## src/rtl/heartbeat_monitor.sv

```systemverilog
// Heartbeat checker: measures each period and high time, publishes the last
// measurement pair, and holds the first fault until it is cleared.
module heartbeat_monitor #(
  parameter int unsigned PERIOD_MIN = 11_880_000,
  parameter int unsigned PERIOD_MAX = 12_120_000,
  parameter int unsigned HIGH_MIN   = 2_376_000,
  parameter int unsigned HIGH_MAX   = 2_424_000,
  localparam int unsigned CW        = $clog2(PERIOD_MAX + 2)
) (
  input  logic          clk,
  input  logic          reset,
  input  logic          i_heartbeat,
  input  logic          i_clear_fault,
  output logic [CW-1:0] o_period,
  output logic [CW-1:0] o_high_time,
  output logic          o_meas_valid,
  output logic          o_fault,
  output logic [1:0]    o_fault_code,
  output logic          o_alive
);

  typedef enum logic [1:0] {SYNC = 2'd0, HIGH = 2'd1, LOW = 2'd2} state_e;

  localparam logic [1:0] CODE_NONE  = 2'd0;
  localparam logic [1:0] CODE_SHORT = 2'd1;
  localparam logic [1:0] CODE_LONG  = 2'd2;
  localparam logic [1:0] CODE_HIGH  = 2'd3;

  function automatic logic [CW-1:0] sat_inc(input logic [CW-1:0] v);
    return (&v) ? v : v + 1'b1;
  endfunction

  state_e        state_q, state_d;
  logic          hb_q;
  logic [CW-1:0] per_cnt_q, per_cnt_d, hi_cnt_q, hi_cnt_d;
  logic [CW-1:0] hi_meas_q, hi_meas_d, per_meas_q, per_meas_d;
  logic          hi_ok_q, hi_ok_d, meas_pend_q, meas_pend_d, force_q, force_d;
  logic [1:0]    pend_code_q, pend_code_d;
  logic [CW-1:0] period_q, period_d, high_time_q, high_time_d;
  logic          meas_valid_q, meas_valid_d, fault_q, fault_d, alive_q, alive_d;
  logic [1:0]    fault_code_q, fault_code_d;
  logic          rise, fall, hi_in_window;

  assign rise         = i_heartbeat & ~hb_q;
  assign fall         = ~i_heartbeat & hb_q;
  assign hi_in_window = (hi_cnt_q >= CW'(HIGH_MIN)) && (hi_cnt_q <= CW'(HIGH_MAX));

  // Measurement FSM; detected faults go to pend_code and are published one cycle later.
  always_comb begin
    // NOTE: every variable gets a default before the case so no path can infer a latch.
    state_d     = state_q;
    per_cnt_d   = per_cnt_q;
    hi_cnt_d    = hi_cnt_q;
    hi_meas_d   = hi_meas_q;
    hi_ok_d     = hi_ok_q;
    per_meas_d  = per_meas_q;
    meas_pend_d = 1'b0;
    pend_code_d = CODE_NONE;

    unique case (state_q)
      SYNC: if (rise) begin
        per_cnt_d = CW'(1);
        hi_cnt_d  = CW'(1);
        state_d   = HIGH;
      end
      HIGH: begin
        per_cnt_d = sat_inc(per_cnt_q);
        hi_cnt_d  = sat_inc(hi_cnt_q);
        if (fall) begin
          hi_meas_d = hi_cnt_q;
          hi_ok_d   = hi_in_window;
          if (!hi_in_window) pend_code_d = CODE_HIGH;
          state_d   = LOW;
        end
      end
      LOW: begin
        per_cnt_d = sat_inc(per_cnt_q);
        if (rise) begin
          per_meas_d  = per_cnt_q;
          meas_pend_d = 1'b1;
          if (per_cnt_q < CW'(PERIOD_MIN)) pend_code_d = CODE_SHORT;
          per_cnt_d   = CW'(1);
          hi_cnt_d    = CW'(1);
          state_d     = HIGH;
        end
      end
      default: state_d = SYNC;
    endcase

    if (state_q != SYNC && per_cnt_q == CW'(PERIOD_MAX) && !rise) begin
      if (pend_code_d < CODE_LONG) pend_code_d = CODE_LONG;
      per_cnt_d = '0;
      hi_cnt_d  = '0;
      state_d   = SYNC;
    end
  end

  // A clear that coincides with a fresh detection must not drop the flag, and
  // must let the new code replace the old one when it lands a cycle later.
  always_comb begin
    period_d     = period_q;
    high_time_d  = high_time_q;
    meas_valid_d = meas_pend_q;
    fault_d      = fault_q;
    fault_code_d = fault_code_q;
    alive_d      = alive_q;
    force_d      = i_clear_fault && (pend_code_d != CODE_NONE);

    if (meas_pend_q) begin
      period_d    = per_meas_q;
      high_time_d = hi_meas_q;
    end

    if (pend_code_q != CODE_NONE)  alive_d = 1'b0;
    else if (meas_pend_q)          alive_d = hi_ok_q & ~fault_q;

    if (pend_code_q != CODE_NONE) begin
      fault_d = 1'b1;
      if (!fault_q || i_clear_fault || force_q) fault_code_d = pend_code_q;
    end else if (i_clear_fault && pend_code_d == CODE_NONE) begin
      fault_d      = 1'b0;
      fault_code_d = CODE_NONE;
    end
  end

  always_ff @(posedge clk) begin
    if (reset) begin
      state_q      <= SYNC;
      hb_q         <= 1'b0;
      per_cnt_q    <= '0;
      hi_cnt_q     <= '0;
      hi_meas_q    <= '0;
      hi_ok_q      <= 1'b0;
      per_meas_q   <= '0;
      meas_pend_q  <= 1'b0;
      pend_code_q  <= CODE_NONE;
      force_q      <= 1'b0;
      period_q     <= '0;
      high_time_q  <= '0;
      meas_valid_q <= 1'b0;
      fault_q      <= 1'b0;
      fault_code_q <= CODE_NONE;
      alive_q      <= 1'b0;
    end else begin
      state_q      <= state_d;
      hb_q         <= i_heartbeat;
      per_cnt_q    <= per_cnt_d;
      hi_cnt_q     <= hi_cnt_d;
      hi_meas_q    <= hi_meas_d;
      hi_ok_q      <= hi_ok_d;
      per_meas_q   <= per_meas_d;
      meas_pend_q  <= meas_pend_d;
      pend_code_q  <= pend_code_d;
      force_q      <= force_d;
      period_q     <= period_d;
      high_time_q  <= high_time_d;
      meas_valid_q <= meas_valid_d;
      fault_q      <= fault_d;
      fault_code_q <= fault_code_d;
      alive_q      <= alive_d;
    end
  end

  assign o_period     = period_q;
  assign o_high_time  = high_time_q;
  assign o_meas_valid = meas_valid_q;
  assign o_fault      = fault_q;
  assign o_fault_code = fault_code_q;
  assign o_alive      = alive_q;

endmodule

```

## config.mk

```make
export PLATFORM = ihp-sg13g2
export DESIGN_NAME = heartbeat_monitor
export DESIGN_NICKNAME = d
export VERILOG_FILES = /design/src/rtl/heartbeat_monitor.sv
export SDC_FILE = /design/constraint.sdc
export NUM_CORES = 1
export LEC_CHECK = 0
export BUFFER_PORTS_ARGS = -buffer_cell sg13g2_buf_4
export CORE_UTILIZATION = 50
export CTS_CLUSTER_DIAMETER = 50
export CTS_CLUSTER_SIZE = 5
export DETAILED_ROUTE_END_ITERATION = 10
export PLACE_DENSITY = 0.76
export SYNTH_ARGS = -nofsm -noshare
export SYNTH_HDL_FRONTEND = slang
export SYNTH_SLANG_ARGS = --single-unit
```

## constraint.sdc

```tcl
create_clock -name clk -period 2 [get_ports clk]
set_clock_uncertainty 0.1 [all_clocks]
set_input_delay 0.3 -clock clk [delete_from_list [all_inputs] [get_ports clk]]
set_output_delay 0.3 -clock clk [all_outputs]
set_load 0.01 [all_outputs]
```

Word-level counts from Yosys, hierarchy flattened

Index checks and enable logic that the tools add are counted.

Bits in registers: 157
Bits of input ports: 4
Output and inout port bits: 53
Logic and storage cells: 88

$add $sub $neg: 2
Order comparisons: 4
Equal/unequal tests: 8
Multiplexer cells: 22
Bitwise gates (word level): 7
Reductions and logical operators: 29

Operator list:

| cell                  | number |
|---|---|
| $mux 24               | 4 |
| $pmux 24 s3           | 1 |
| $add 24x1->24 const B | 2 |
| $pmux 24 s2           | 1 |
| $reduce_and 24->1     | 2 |
| $eq 24x24->1 const B  | 1 |
| $ge 24x22->1 const B  | 1 |
| $le 24x22->1 const B  | 1 |
| $lt 24x24->1 const B  | 1 |
| $mux 2                | 9 |
| $reduce_and 2->1      | 5 |
| $reduce_bool 2->1     | 5 |
| $pmux 2 s2            | 2 |
| $reduce_or 2->1       | 4 |
| $ne 2x2->1 const B    | 3 |
| $logic_and 1x1->1     | 5 |
| $mux 1                | 5 |
| $logic_not 2->1       | 2 |
| $ne 2x1->1 const B    | 2 |
| $not 1->1             | 4 |
| $and 1x1->1           | 3 |
| $reduce_and 3->1      | 1 |
| $reduce_bool 3->1     | 1 |
| $eq 2x1->1 const B    | 1 |
| other kinds (4)       | 6 |

Depth between registers and ports, before layout

Gate-level depths: netlist (run 1).

Depth in word-level cells: 12
Gate-level depth with buffers: 11
Gate-level depth less buffers: 6

Worst setup path after synthesis (run 1)

Ideal clock, no wire load.

Path type: flip-flop to flip-flop
Start: register hi_cnt_q[2]
End: register hi_cnt_q[21]
Library setup time: 0.122 ns
Arrival: 1.350 ns
Data required time: 1.778 ns
Slack: 0.428 ns
Stages on the path, launching flop included: 12
Path buffers: 5
Clock period less this slack: 1.572 ns
Cell sequence: dfrbpq_1 buf_8 nand3_1 buf_4 nor4_2 buf_8 nand4_1 o21ai_1 buf_4 buf_16 o21ai_1 a21oi_2

Longest elaborated chain between the ends: 3
Elaborated cells between the ends (all ways): 6
Classes of those cells: add/sub: 1; eq/ne: 1; mux: 2; reduce/logical: 2

RTL lines:

| element                                            | RTL line | source |
|---|---|---|
| start, declared                                    | 35       | `logic [CW-1:0] per_cnt_q, per_cnt_d, hi_cnt_q, hi_cnt_d;` |
| start signal, assigned                             | 148      | `hi_cnt_q <= hi_cnt_d;` |
| $add 24x1->24 or $reduce_and 24->1 (tied branches) | 30       | `return (&v) ? v : v + 1'b1;` |
| $mux 24 or $ne 2x2->1 (tied branches)              | n/a      |  |
| $pmux 24 s2 or $reduce_and 3->1 (tied branches)    | n/a      |  |

Parallel ways exist; a longest one is shown, timed or not. The select of a mux whose other input is x is not followed.
A chain may end at the register's enable or synchronous reset.

Worst setup path after layout (run 1)

Start: register per_cnt_q[2]
End: register per_cnt_q[17]

Longest elaborated chain between the ends: 4
Elaborated cells between the ends (all ways): 9
Classes of those cells: add/sub: 1; eq/ne: 1; mux: 3; reduce/logical: 4

RTL lines:

| element                                        | RTL line | source |
|---|---|---|
| start, declared                                | 35       |  |
| start signal, assigned                         | 147      | `per_cnt_q <= per_cnt_d;` |
| $add 24x1->24, or another cell as far along    | 30       |  |
| $mux 24 or $logic_and 1x1->1 (tied branches)   | 30, 90   |  |
| $mux 24 or $logic_and 1x1->1 (tied branches)   | 78, 90   |  |
| $pmux 24 s3 or $reduce_or 2->1 (tied branches) | n/a      |  |

Parallel ways exist; a longest one is shown, timed or not.

==> results of run 1 <==
[worst max-delay path: stages (launching register included)]
cell      delay [ns]
dfrbpq_1        0.24
and4_2          0.24
nand4_1         0.20
nor4_2          0.14
and4_1          0.29
buf_1           0.22
o21ai_1         0.13
a21oi_2         0.08
[cells by family (layout without fill, tap and decap cells)]
| kind of cell | count (synthesis) | in the layout | synth area share, % |
|---|---|---|---|
| AND/OR/NAND/NOR | 425 | 425 | 24.4 |
| XOR/XNOR | 1 | 1 | 0.0988 |
| buffers and inverters | 104 | 209 | 7.38 |
| multiplexers | 2 | 2 | 0.247 |
| flip-flops | 157 | 157 | 52.3 |
| other | 1 | 157 | 0.0494 |
| AO/OA/AOI/OAI | 233 | 233 | 15.5 |
[state kept, by name, indices dropped and copies added, names as in the netlist]
name and count:
hi_cnt_q 24, pend_code_q 2, force_q 1, o_fault_code 2
o_high_time 24, o_meas_valid 1, per_meas_q 24, meas_pend_q 1
hb_q 1, hi_meas_q 24, hi_ok_q 1, o_alive 1
state_q 2, per_cnt_q 24, o_period 24, o_fault 1
[final timing paths]
check,slack (ns),to,start,cells after the start
max,0.24,per_cnt_q[17],per_cnt_q[2],7
min reg2reg,0.20,o_period[5],per_meas_q[5],2
min,0.009,hb_q,i_heartbeat,2
max reg2reg,0.24,per_cnt_q[17],per_cnt_q[2],7
[per-stage QoR]
stage / area (um2) / power [W] / instances / worst slack [ns]
final: 17900 / 0.00794 / 1184 / 0.236
after global routing: 17900 / 0.00815 / 1184 / 0.104
after floorplan: 15800 / 0.00451 / 1079 / 0.428
after CTS: 17900 / 0.00796 / 1184 / 0.249
after global placement: 16300 / 0.00454 / 1131 / 0.308
after detailed placement: 16300 / 0.00455 / 1131 / 0.262
[metal layers]
layer,routed length [um],GRT usage (%),share of wire (%),vias up
Metal1,-,-,-,3587
Metal2,13000,20.3,49,3094
Metal3,12600,14.3,47,200
Metal4,995,0.177,3.7,4
Metal5,16,0,0.060,-
[final cells by class]
class,count,area [um2],area share (%)
tie cells,157,1140,6.38
repair buffers,145,1520,8.51
clock buffers,49,1500,8.43
multi-input cells,661,5910,33.1
clock inverters,3,16.3,0.0915
flip-flops and latches,157,7690,43.1
inverters,12,65.3,0.366
[power by group]
part,switching (W),internal [W],total (W)
registers,0.00000804,0.00427,0.00428
logic,0.000179,0.0000635,0.000243
clock network,0.00104,0.00237,0.00341
[cell usage in the layout, fill, tap and decap left out, types with 4 or more instances in the layout]
master    count
buf_8        36
a21oi_2      22
or2_1        12
nor4_2        4
dfrbpq_1    157
a21oi_1     139
buf_16       16
or4_1         4
inv_1        15
nand2_1     227
a221oi_1      5
nor4_1       15
buf_1        84
o21ai_1      61
nand4_1      11
nor2_1       42
and2_1       15
and3_1        6
tiehi       157
nand3_1      14
nand2b_1     17
nor2b_1      18
nor3_2        5
a22oi_1       5
buf_4        56
nor3_1       22
==> impl_results.md, run 1 <==
* Starting Density at 51.7%
* Hpwl dp at ~19000 um
* Vias in the first global route at roughly 7000
* Clock Sinks at ~160
* Fillers at approximately 1400
* Diodes inserted at 0
* Routed len/inst at 22.4 um
* Post-synth cell types at 36
* Clk pin slew, worst setup/hold paths at about 0.030 ns
* First-pass GRT wire length at about 43000 um
* Total Nets Final at ~1200
* Sequential area share after synthesis at a little over half
* H-tree levels at 5
* Failing checks: max-fanout violations
* Max clock buf depth at 3
* Residual DRC at 0
* Core box area at about 28000 um2
* Die area at ~43000 um2
* Unrepaired setup endpoints after global routing: false
* Synth Instances at 923
* Root Buffer: buf_8
* Pre-antenna DRT Iters at 4
* Startpoint types: flop
* CTS Hold Bufs at 1
* Final Slew Violations at 0
* Worst Max-Slew Pin Slew at 0.331 ns
* I/O pin cnt at 57
* Crit path time final at about 1.8 ns
* Inserted Clock Buffers at 49
* I/O Buffers at 56
* Grt ovf at 0
* Vias/cell at around 5.8
* Final Hold Vio Count at 0
* Area leader, netlist: dfrbpq_1
* DRC marker count from the first detailed-route iteration at ~430
* Largest net degree at the start of global routing at 17
* #FFs+latches synth at around 160
* Util after Layout at about 63%
* Dominant synthesized flop cell: dfrbpq_1
* Layout cell share with drive strength beyond 1 at between 10% and 20%
* Synth top area share at between 50% and 60%
* ANT nets after route at 0
* Post-CTS Setup Inserts at 0
* Final wirelength at roughly 27000 um
* Hold WC Path Type: in2reg
* Most common cell in the netlist: nand2_1
* Post-CTS sizing at 0
* Outcome: complete, but fails checks
* Worst-path maximum fanout at 8
* Endpoints failing setup at 0
* Max Cap Viol at 0
* Top cells by area, synth: dfrbpq_1 (52%), nand2_1 (11%), a21oi_1 (8.6%)
* Hold WS at a little under 0.009 ns
* Maximum vdd drop at just over 9000 uV
* WP data arrival at ~1.9 ns
* Chip width at around 210 um
* CP Data Required Time at approximately 2.1 ns
* Most frequent cells after synthesis: nand2_1 (227), dfrbpq_1 (157), a21oi_1 (139)
* Mean Syn Cell Area at around 16 um2
* Mapped Area at approximately 15000 um2
* Row cnt at 44
* Gpl congestion at approximately 0.44
* Slew headroom at 86.8%
* Cell Pwr Density at between 400 and 500 nW/um2
* Antenna violations before repair at 0
* GRT Util Overall at 8.53%
* Tapcells at 0
* Die Ht at around 210 um
* Vias at a little under 7000
* Synthesis-to-finish area growth at 21.4%
* Max Clk Rate at approximately 570 MHz
* Max-fanout violation count at 1
* Clk Latency, worst-skew pair at between 0.3 and 0.4 ns
* CP Class: reg2reg
* Final setup TNS at 0 ns
* Crit end category: flop
* Part of the cycle the worst path needs at around 88%
* Cell leakage power at 762 nW
* Synth warn at 1
* CTS tree: built
No activity file was read; power rests on OpenSTA's default activity.
==> inputs of run 2 (changes only) <==
--- a/config.mk
+++ b/config.mk
@@ -10,7 +10,7 @@
 export CTS_CLUSTER_DIAMETER = 50
 export CTS_CLUSTER_SIZE = 5
 export DETAILED_ROUTE_END_ITERATION = 10
-export PLACE_DENSITY = 0.76
+export PLACE_DENSITY = 0.82
 export SYNTH_ARGS = -nofsm -noshare
 export SYNTH_HDL_FRONTEND = slang
 export SYNTH_SLANG_ARGS = --single-unit
==> run 2 against run 1 <==
Effect of this change: the flow still finishes with violations (max-fanout violations); global-route usage increased by 0.12 points; sequential cell count unchanged; fmax decreased by 2.6%; via count increased by 0.87%; clock power about the same; power about the same; critical endpoint is now per_cnt_q[13]; clock-buffer cell count unchanged; critical path depth unchanged.
==> impl_results.md, run 2 (synthesis gave the netlist of run 1 again) <==
* Final wirelength at 27500 um (+3.5%)
* Part of the cycle the worst path needs at 90.6% (+2.4 points)
* Row cnt at 44 (unchanged)
* I/O Buffers at 56 (unchanged)
* Commonest non-fill, non-tap cells in the layout: nand2_1 (227), dfrbpq_1 (157), tiehi (157)
* Routed len/inst at 23.2 um (+3.4%)
* I/O pin cnt at 57 (unchanged)
* Critical-path cell list: and4_2, nand4_1, nor4_2, and4_1, buf_1, o21ai_1, a21oi_2
* Vias in the first global route at 7013 (-0.34%)
* Die area at 42600 um2 (unchanged)
* Hold WC Path Type: reg2reg
* Max Cap Viol at 0 (unchanged)
* Tapcells at 0 (unchanged)
* Worst r2r src: per_cnt_q[2]
* Cell count after placement at 1130 (-0.088%)
* Maximum vdd drop at 13300 uV (+47%)
* Vias at 6945 (+0.87%)
* Hpwl dp at 19400 um (-0.11%)
* First-pass GRT wire length at 44100 um (+2.0%)
* Fin cells at 1186 (+0.17%)
* Seq pwr share at 53.9% (about the same)
* Antenna violations before repair at 0 (unchanged)
* H-tree levels at 5 (unchanged)
* DRC marker count from the first detailed-route iteration at 383 (-9.9%)
* Final Slew Violations at 0 (unchanged)
* Worst Setup SP: per_cnt_q[2]
* Final Hold Vio Count at 0 (unchanged)
* Starting Density at 51.7% (unchanged)
* Clock Sinks at 157 (unchanged)
* Die Ht at 206 um (unchanged)
* Cell Pwr Density at 445 nW/um2 (about the same)
* Slew headroom at 83.0% (-3.8 points)
* Hold WS at 0.191 ns (+0.182 ns)
* Total Nets Final at 1189 (+0.17%)
* Pre-antenna DRT Iters at 5 (+1)
* Clk Latency, worst-skew pair at 0.36 ns (about the same)
* Gpl congestion at 0.469 (+7.6%)
* Max-fanout violation count at 1 (unchanged)
* Core box area at 28400 um2 (unchanged)
* P_sw at 0.00123 W (+0.44%)
* GRT Util Overall at 8.65% (+0.12 points)
* Synthesis-to-finish area growth at 21.4% (unchanged)
* Clk pin slew, worst setup/hold paths at 0.03 ns (about the same)
* Max clock buf depth at 3 (unchanged)
* Bufs and invs on worst path at 1 (unchanged)
* Residual DRC at 0 (unchanged)
* Worst Max-Slew Pin Slew at 0.426 ns (+0.0952 ns)
* Max incr delay on CP at 0.32 ns (+0.03 ns)
* Crit path time final at 1.81 ns (+0.0475 ns)
* Outcome: complete, but fails checks
* Layout cell share with drive strength beyond 1 at 12.1% (-0.19 points)
* Commonest non-fill, non-tap cell in the layout: nand2_1
* Critical path's slowest cell: and4_1
* CTS tree: built
* Final setup TNS at 0 ns (unchanged)
* Dpl ws at 0.186 ns (-0.0760 ns)
* CP Data Required Time at 2.13 ns (about the same)
* Clock power share at 43.0% (about the same)
* Final WS setup at 0.189 ns (-0.0475 ns)
* Crit end category: flop
* Fillers at 1354 (-5.4%)
* Family with the most delay on the worst path: simple AND/OR/NAND/NOR gates
* CP Class: reg2reg
* Chip width at 206 um (unchanged)
* Inserted Clock Buffers at 49 (unchanged)
* Vias/cell at 5.86 (+0.70%)
* Grt ovf at 0 (unchanged)
* Logic pwr share at 3.1% (about the same)
* Failing checks: max-fanout violations
* Startpoint types: flop
* WP data arrival at 1.94 ns (+0.03 ns)
* Hold_sp: per_meas_q[8]
* Max Clk Rate at 552 MHz (-2.6%)
* Endpoints failing setup at 0 (unchanged)
* Diodes inserted at 0 (unchanged)
* Post-CTS sizing at 0 (unchanged)
* ANT nets after route at 0 (unchanged)
* Sw Share at 15.5% (+0.061 points)
* Worst-path maximum fanout at 8 (unchanged)
* Cell leakage power at 780 nW (+2.3%)
* Pint at 0.00671 W (about the same)
* Root Buffer: buf_8
* Unrepaired setup endpoints after global routing: false
* Largest net degree at the start of global routing at 17 (unchanged)
* Pwr Total at 0.00794 W (about the same)
==> run 2: worst paths after layout <==
| check | slack, ns | endpoint | cells past startpoint |
|---|---|---|---|
| worst max register to register | 0.19 | per_cnt_q[13] | 7 |
| worst min-delay path | 0.19 | o_period[8] | 2 |
| worst min register to register | 0.19 | o_period[8] | 2 |
| worst max-delay path | 0.19 | per_cnt_q[13] | 7 |
==> run 2: worst register-to-register path, stage delays in order, from the launching register on <==
cell and delay, ns:
dfrbpq_1 0.26, and4_2 0.25, nand4_1 0.20, nor4_2 0.15, and4_1 0.32, buf_1 0.21, o21ai_1 0.12, a21oi_2 0.08
==> run 2: per-stage QoR <==
stage               cell area, um2  utilization, %
finish                       17900            62.8
global route                 17900            62.8
CTS                          17800            62.8
detailed placement           16300            57.3
global placement             16300            57.3
floorplan                    15800               -
==> run 2: area by class of cell <==
class                      instances  area [um2]  area share, %
sequential                       157        7690           43.1
multi-input combinational        661        5910           33.1
timing repair buffer             147        1520           8.51
clock buffer                      49        1500           8.43
tie                              157        1140           6.38
inverter                          12        65.3          0.366
clock inverter                     3        16.3         0.0915
==> run 2: per-layer routing <==
metal   up-vias  global-route usage, %  routed length, um
Metal5        -                      0                 19
Metal4        3                      0                765
Metal3      153                   13.7              12400
Metal2     3191                   21.7              14400
Metal1     3598                      -                  -
==> run 2: repair_timing <==
item	4_1_cts	5_1_grt
setup endpoints to repair	0	2
hold endpoints to repair	5	0
hold buffers	3	0
setup buffers	0	1
==> run 2: power groups by stage <==
stage | logic (W) | registers (W) | clock network [W]
after CTS | 0.000236 | 0.00428 | 0.00343
after global placement | 0.000227 | 0.00431 | 0
after floorplan | 0.000197 | 0.00431 | 0
after global routing | 0.000272 | 0.00428 | 0.00358
final | 0.000247 | 0.00428 | 0.00341
after detailed placement | 0.000230 | 0.00431 | 0
==> inputs of run 3 (changes only) <==
--- a/config.mk
+++ b/config.mk
@@ -5,12 +5,12 @@
 export SDC_FILE = /design/constraint.sdc
 export NUM_CORES = 1
 export LEC_CHECK = 0
-export BUFFER_PORTS_ARGS = -buffer_cell sg13g2_buf_4
 export CORE_UTILIZATION = 50
 export CTS_CLUSTER_DIAMETER = 50
 export CTS_CLUSTER_SIZE = 5
 export DETAILED_ROUTE_END_ITERATION = 10
-export PLACE_DENSITY = 0.82
+export DONT_BUFFER_PORTS = 1
+export PLACE_DENSITY = 0.8
 export SYNTH_ARGS = -nofsm -noshare
 export SYNTH_HDL_FRONTEND = slang
 export SYNTH_SLANG_ARGS = --single-unit
==> run 3 against run 2 <==
Effect of this change: global-route usage fell by 0.13 points; core utilization decreased by 2.6 points; highest routed layer unchanged; the run still ends with max-fanout violations unresolved; largest cell class unchanged; critical path depth is the same; clock-buffer cell count is the same; critical endpoint is now per_cnt_q[16]; largest power group unchanged.
==> impl_results.md, run 3 (synthesis gave the netlist of run 1 again) <==
* Cell leakage power at 806 nW (+3.3%)
* DRC marker count from the first detailed-route iteration at 512 (+34%)
* Crit path time final at 1.82 ns (+0.00853 ns)
* CTS tree: built
* ANT nets after route at 0 (unchanged)
* Clock Sinks at 157 (unchanged)
* Clk pin slew, worst setup/hold paths at 0.03 ns (about the same)
* Hold WS at 0.0331 ns (-0.158 ns)
* Tapcells at 0 (unchanged)
* Crit end category: flop
* Root Buffer: buf_8
* Worst Max-Slew Pin Slew at 0.406 ns (-0.0200 ns)
* Max Cap Viol at 0 (unchanged)
* Pre-antenna DRT Iters at 4 (-1)
* Final WS setup at 0.180 ns (-0.00854 ns)
* CP Data Required Time at 2.14 ns (about the same)
* Slew headroom at 83.8% (+0.80 points)
* First-pass GRT wire length at 43100 um (-2.3%)
* Largest net degree at the start of global routing at 96 (+79)
* CP Class: reg2reg
* Inserted Clock Buffers at 49 (unchanged)
* Final wirelength at 28100 um (+2.3%)
* Outcome: complete, but fails checks
* GRT Util Overall at 8.52% (-0.13 points)
* Max-fanout violation count at 1 (unchanged)
* Commonest non-fill, non-tap cells in the layout: nand2_1 (227), dfrbpq_1 (157), tiehi (157)
* Failing checks: max-fanout violations
* Routed len/inst at 24.9 um (+7.2%)
* Critical-path cell list: and4_2, nand4_1, nor4_2, and4_1, buf_1, o21ai_1, a21oi_2
* Unrepaired setup endpoints after global routing: false
* Grt Metal2 use at 21.3% (-0.39 points)
* Diodes inserted at 0 (unchanged)
* Grt ovf at 0 (unchanged)
* Die area at 42600 um2 (unchanged)
* Gpl congestion at 0.465 (-0.75%)
* Max clock buf depth at 3 (unchanged)
* Maximum vdd drop at 14000 uV (+5.8%)
* Row cnt at 44 (unchanged)
* Hold WC Path Type: in2reg
* Max Clk Rate at 550 MHz (-0.47%)
* H-tree levels at 5 (unchanged)
* Vias in the first global route at 6693 (-4.6%)
* Vias at 6941 (-0.058%)
* Post-CTS sizing at 0 (unchanged)
* Hpwl dp at 18900 um (-2.4%)
* Residual DRC at 0 (unchanged)
* Total Nets Final at 1134 (-4.6%)
* Cell Pwr Density at 465 nW/um2 (+4.6%)
* Pwr Total at 0.00796 W (+0.29%)
* Worst-path maximum fanout at 7 (-1)
* Core box area at 28400 um2 (unchanged)
* Fillers at 1409 (+4.1%)
* Layout cell share with drive strength beyond 1 at 8.05% (-4.1 points)
* Dpl ws at 0.249 ns (+0.0622 ns)
* Max incr delay on CP at 0.29 ns (-0.03 ns)
* I/O Buffers at 0 (-100%)
* Starting Density at 51.7% (unchanged)
* Commonest non-fill, non-tap cell in the layout: nand2_1
* Metal4 Usage GRT at 0.125% (+0.13 points)
* Clk Latency, worst-skew pair at 0.38 ns (+0.02 ns)
* Cell count after placement at 1054 (-6.7%)
* WP data arrival at 1.96 ns (+0.02 ns)
* Part of the cycle the worst path needs at 91.0% (+0.43 points)
* Fin cells at 1131 (-4.6%)
* I/O pin cnt at 57 (unchanged)
* Critical path's slowest cell: and4_1
* Endpoints failing setup at 0 (unchanged)
* GR Util Metal3 at 13.4% (-0.26 points)
* Die Ht at 206 um (unchanged)
* Antenna violations before repair at 0 (unchanged)
* Chip width at 206 um (unchanged)
* Vias/cell at 6.14 (+4.8%)
* Synthesis-to-finish area growth at 16.4%
* Final Hold Vio Count at 0 (unchanged)
* Final Slew Violations at 0 (unchanged)
* Final setup TNS at 0 ns (unchanged)
* Startpoint types: flop
* Most Used Layer, Global Route: Metal2
==> run 3: cell types whose count changed in the layout (fill, tap and decap cells not counted), sizes merged <==
| cell | change |
|---|---|
| dlygate4sd3 | +7 |
| buf | -62 |
==> run 3: through the flow <==
step,area [um2],utilization [%]
after floorplan,15800,-
after detailed placement,15300,53.9
after global routing,17100,60.2
after global placement,15300,53.9
final,17100,60.2
after CTS,17000,59.7
==> run 3: critical path, delay by kind of cell, from the launching register on <==
family / cells / cell delay [ns]
buffers and inverters: 1 / 0.20
AO/OA/AOI/OAI: 2 / 0.21
AND/OR/NAND/NOR: 4 / 0.92
flip-flops: 1 / 0.24
==> run 3: final cells by class <==
cell class	count	area [um2]	area share [%]
Inverter	12	65.3	0.382
Multi-Input combinational cell	661	5910	34.6
Clock buffer	49	1500	8.79
Sequential cell	157	7690	44.9
Clock inverter	3	16.3	0.0954
Tie cell	157	1140	6.66
Timing Repair Buffer	92	782	4.57
==> run 3: path summary, 6_finish.rpt <==
path / startpoint / endpoint / slack [ns] / depth (start not counted)
setup / recovery: per_cnt_q[2] / per_cnt_q[16] / 0.18 / 7
hold / removal: i_heartbeat / state_q[0] / 0.03 / 4
setup reg to reg: per_cnt_q[2] / per_cnt_q[16] / 0.18 / 7
hold reg to reg: per_meas_q[11] / o_period[11] / 0.19 / 2
==> run 3: power by group <==
group / total, W / switching (W) / internal, W
clock network: 0.00343 / 0.00106 / 0.00237
registers: 0.00428 / 0.00000853 / 0.00427
logic: 0.000252 / 0.000185 / 0.0000661
==> run 3: metal layers <==
layer   up-vias  wire, um
Metal1     3497         -
Metal2     3204     14100
Metal3      229     12600
Metal4       11      1390
Metal5        -        44
==> run 3: what timing repair did <==
action	4_1_cts	5_1_grt
hold endpoints to repair	100	2
setup buffers	0	0
hold buffers	8	2
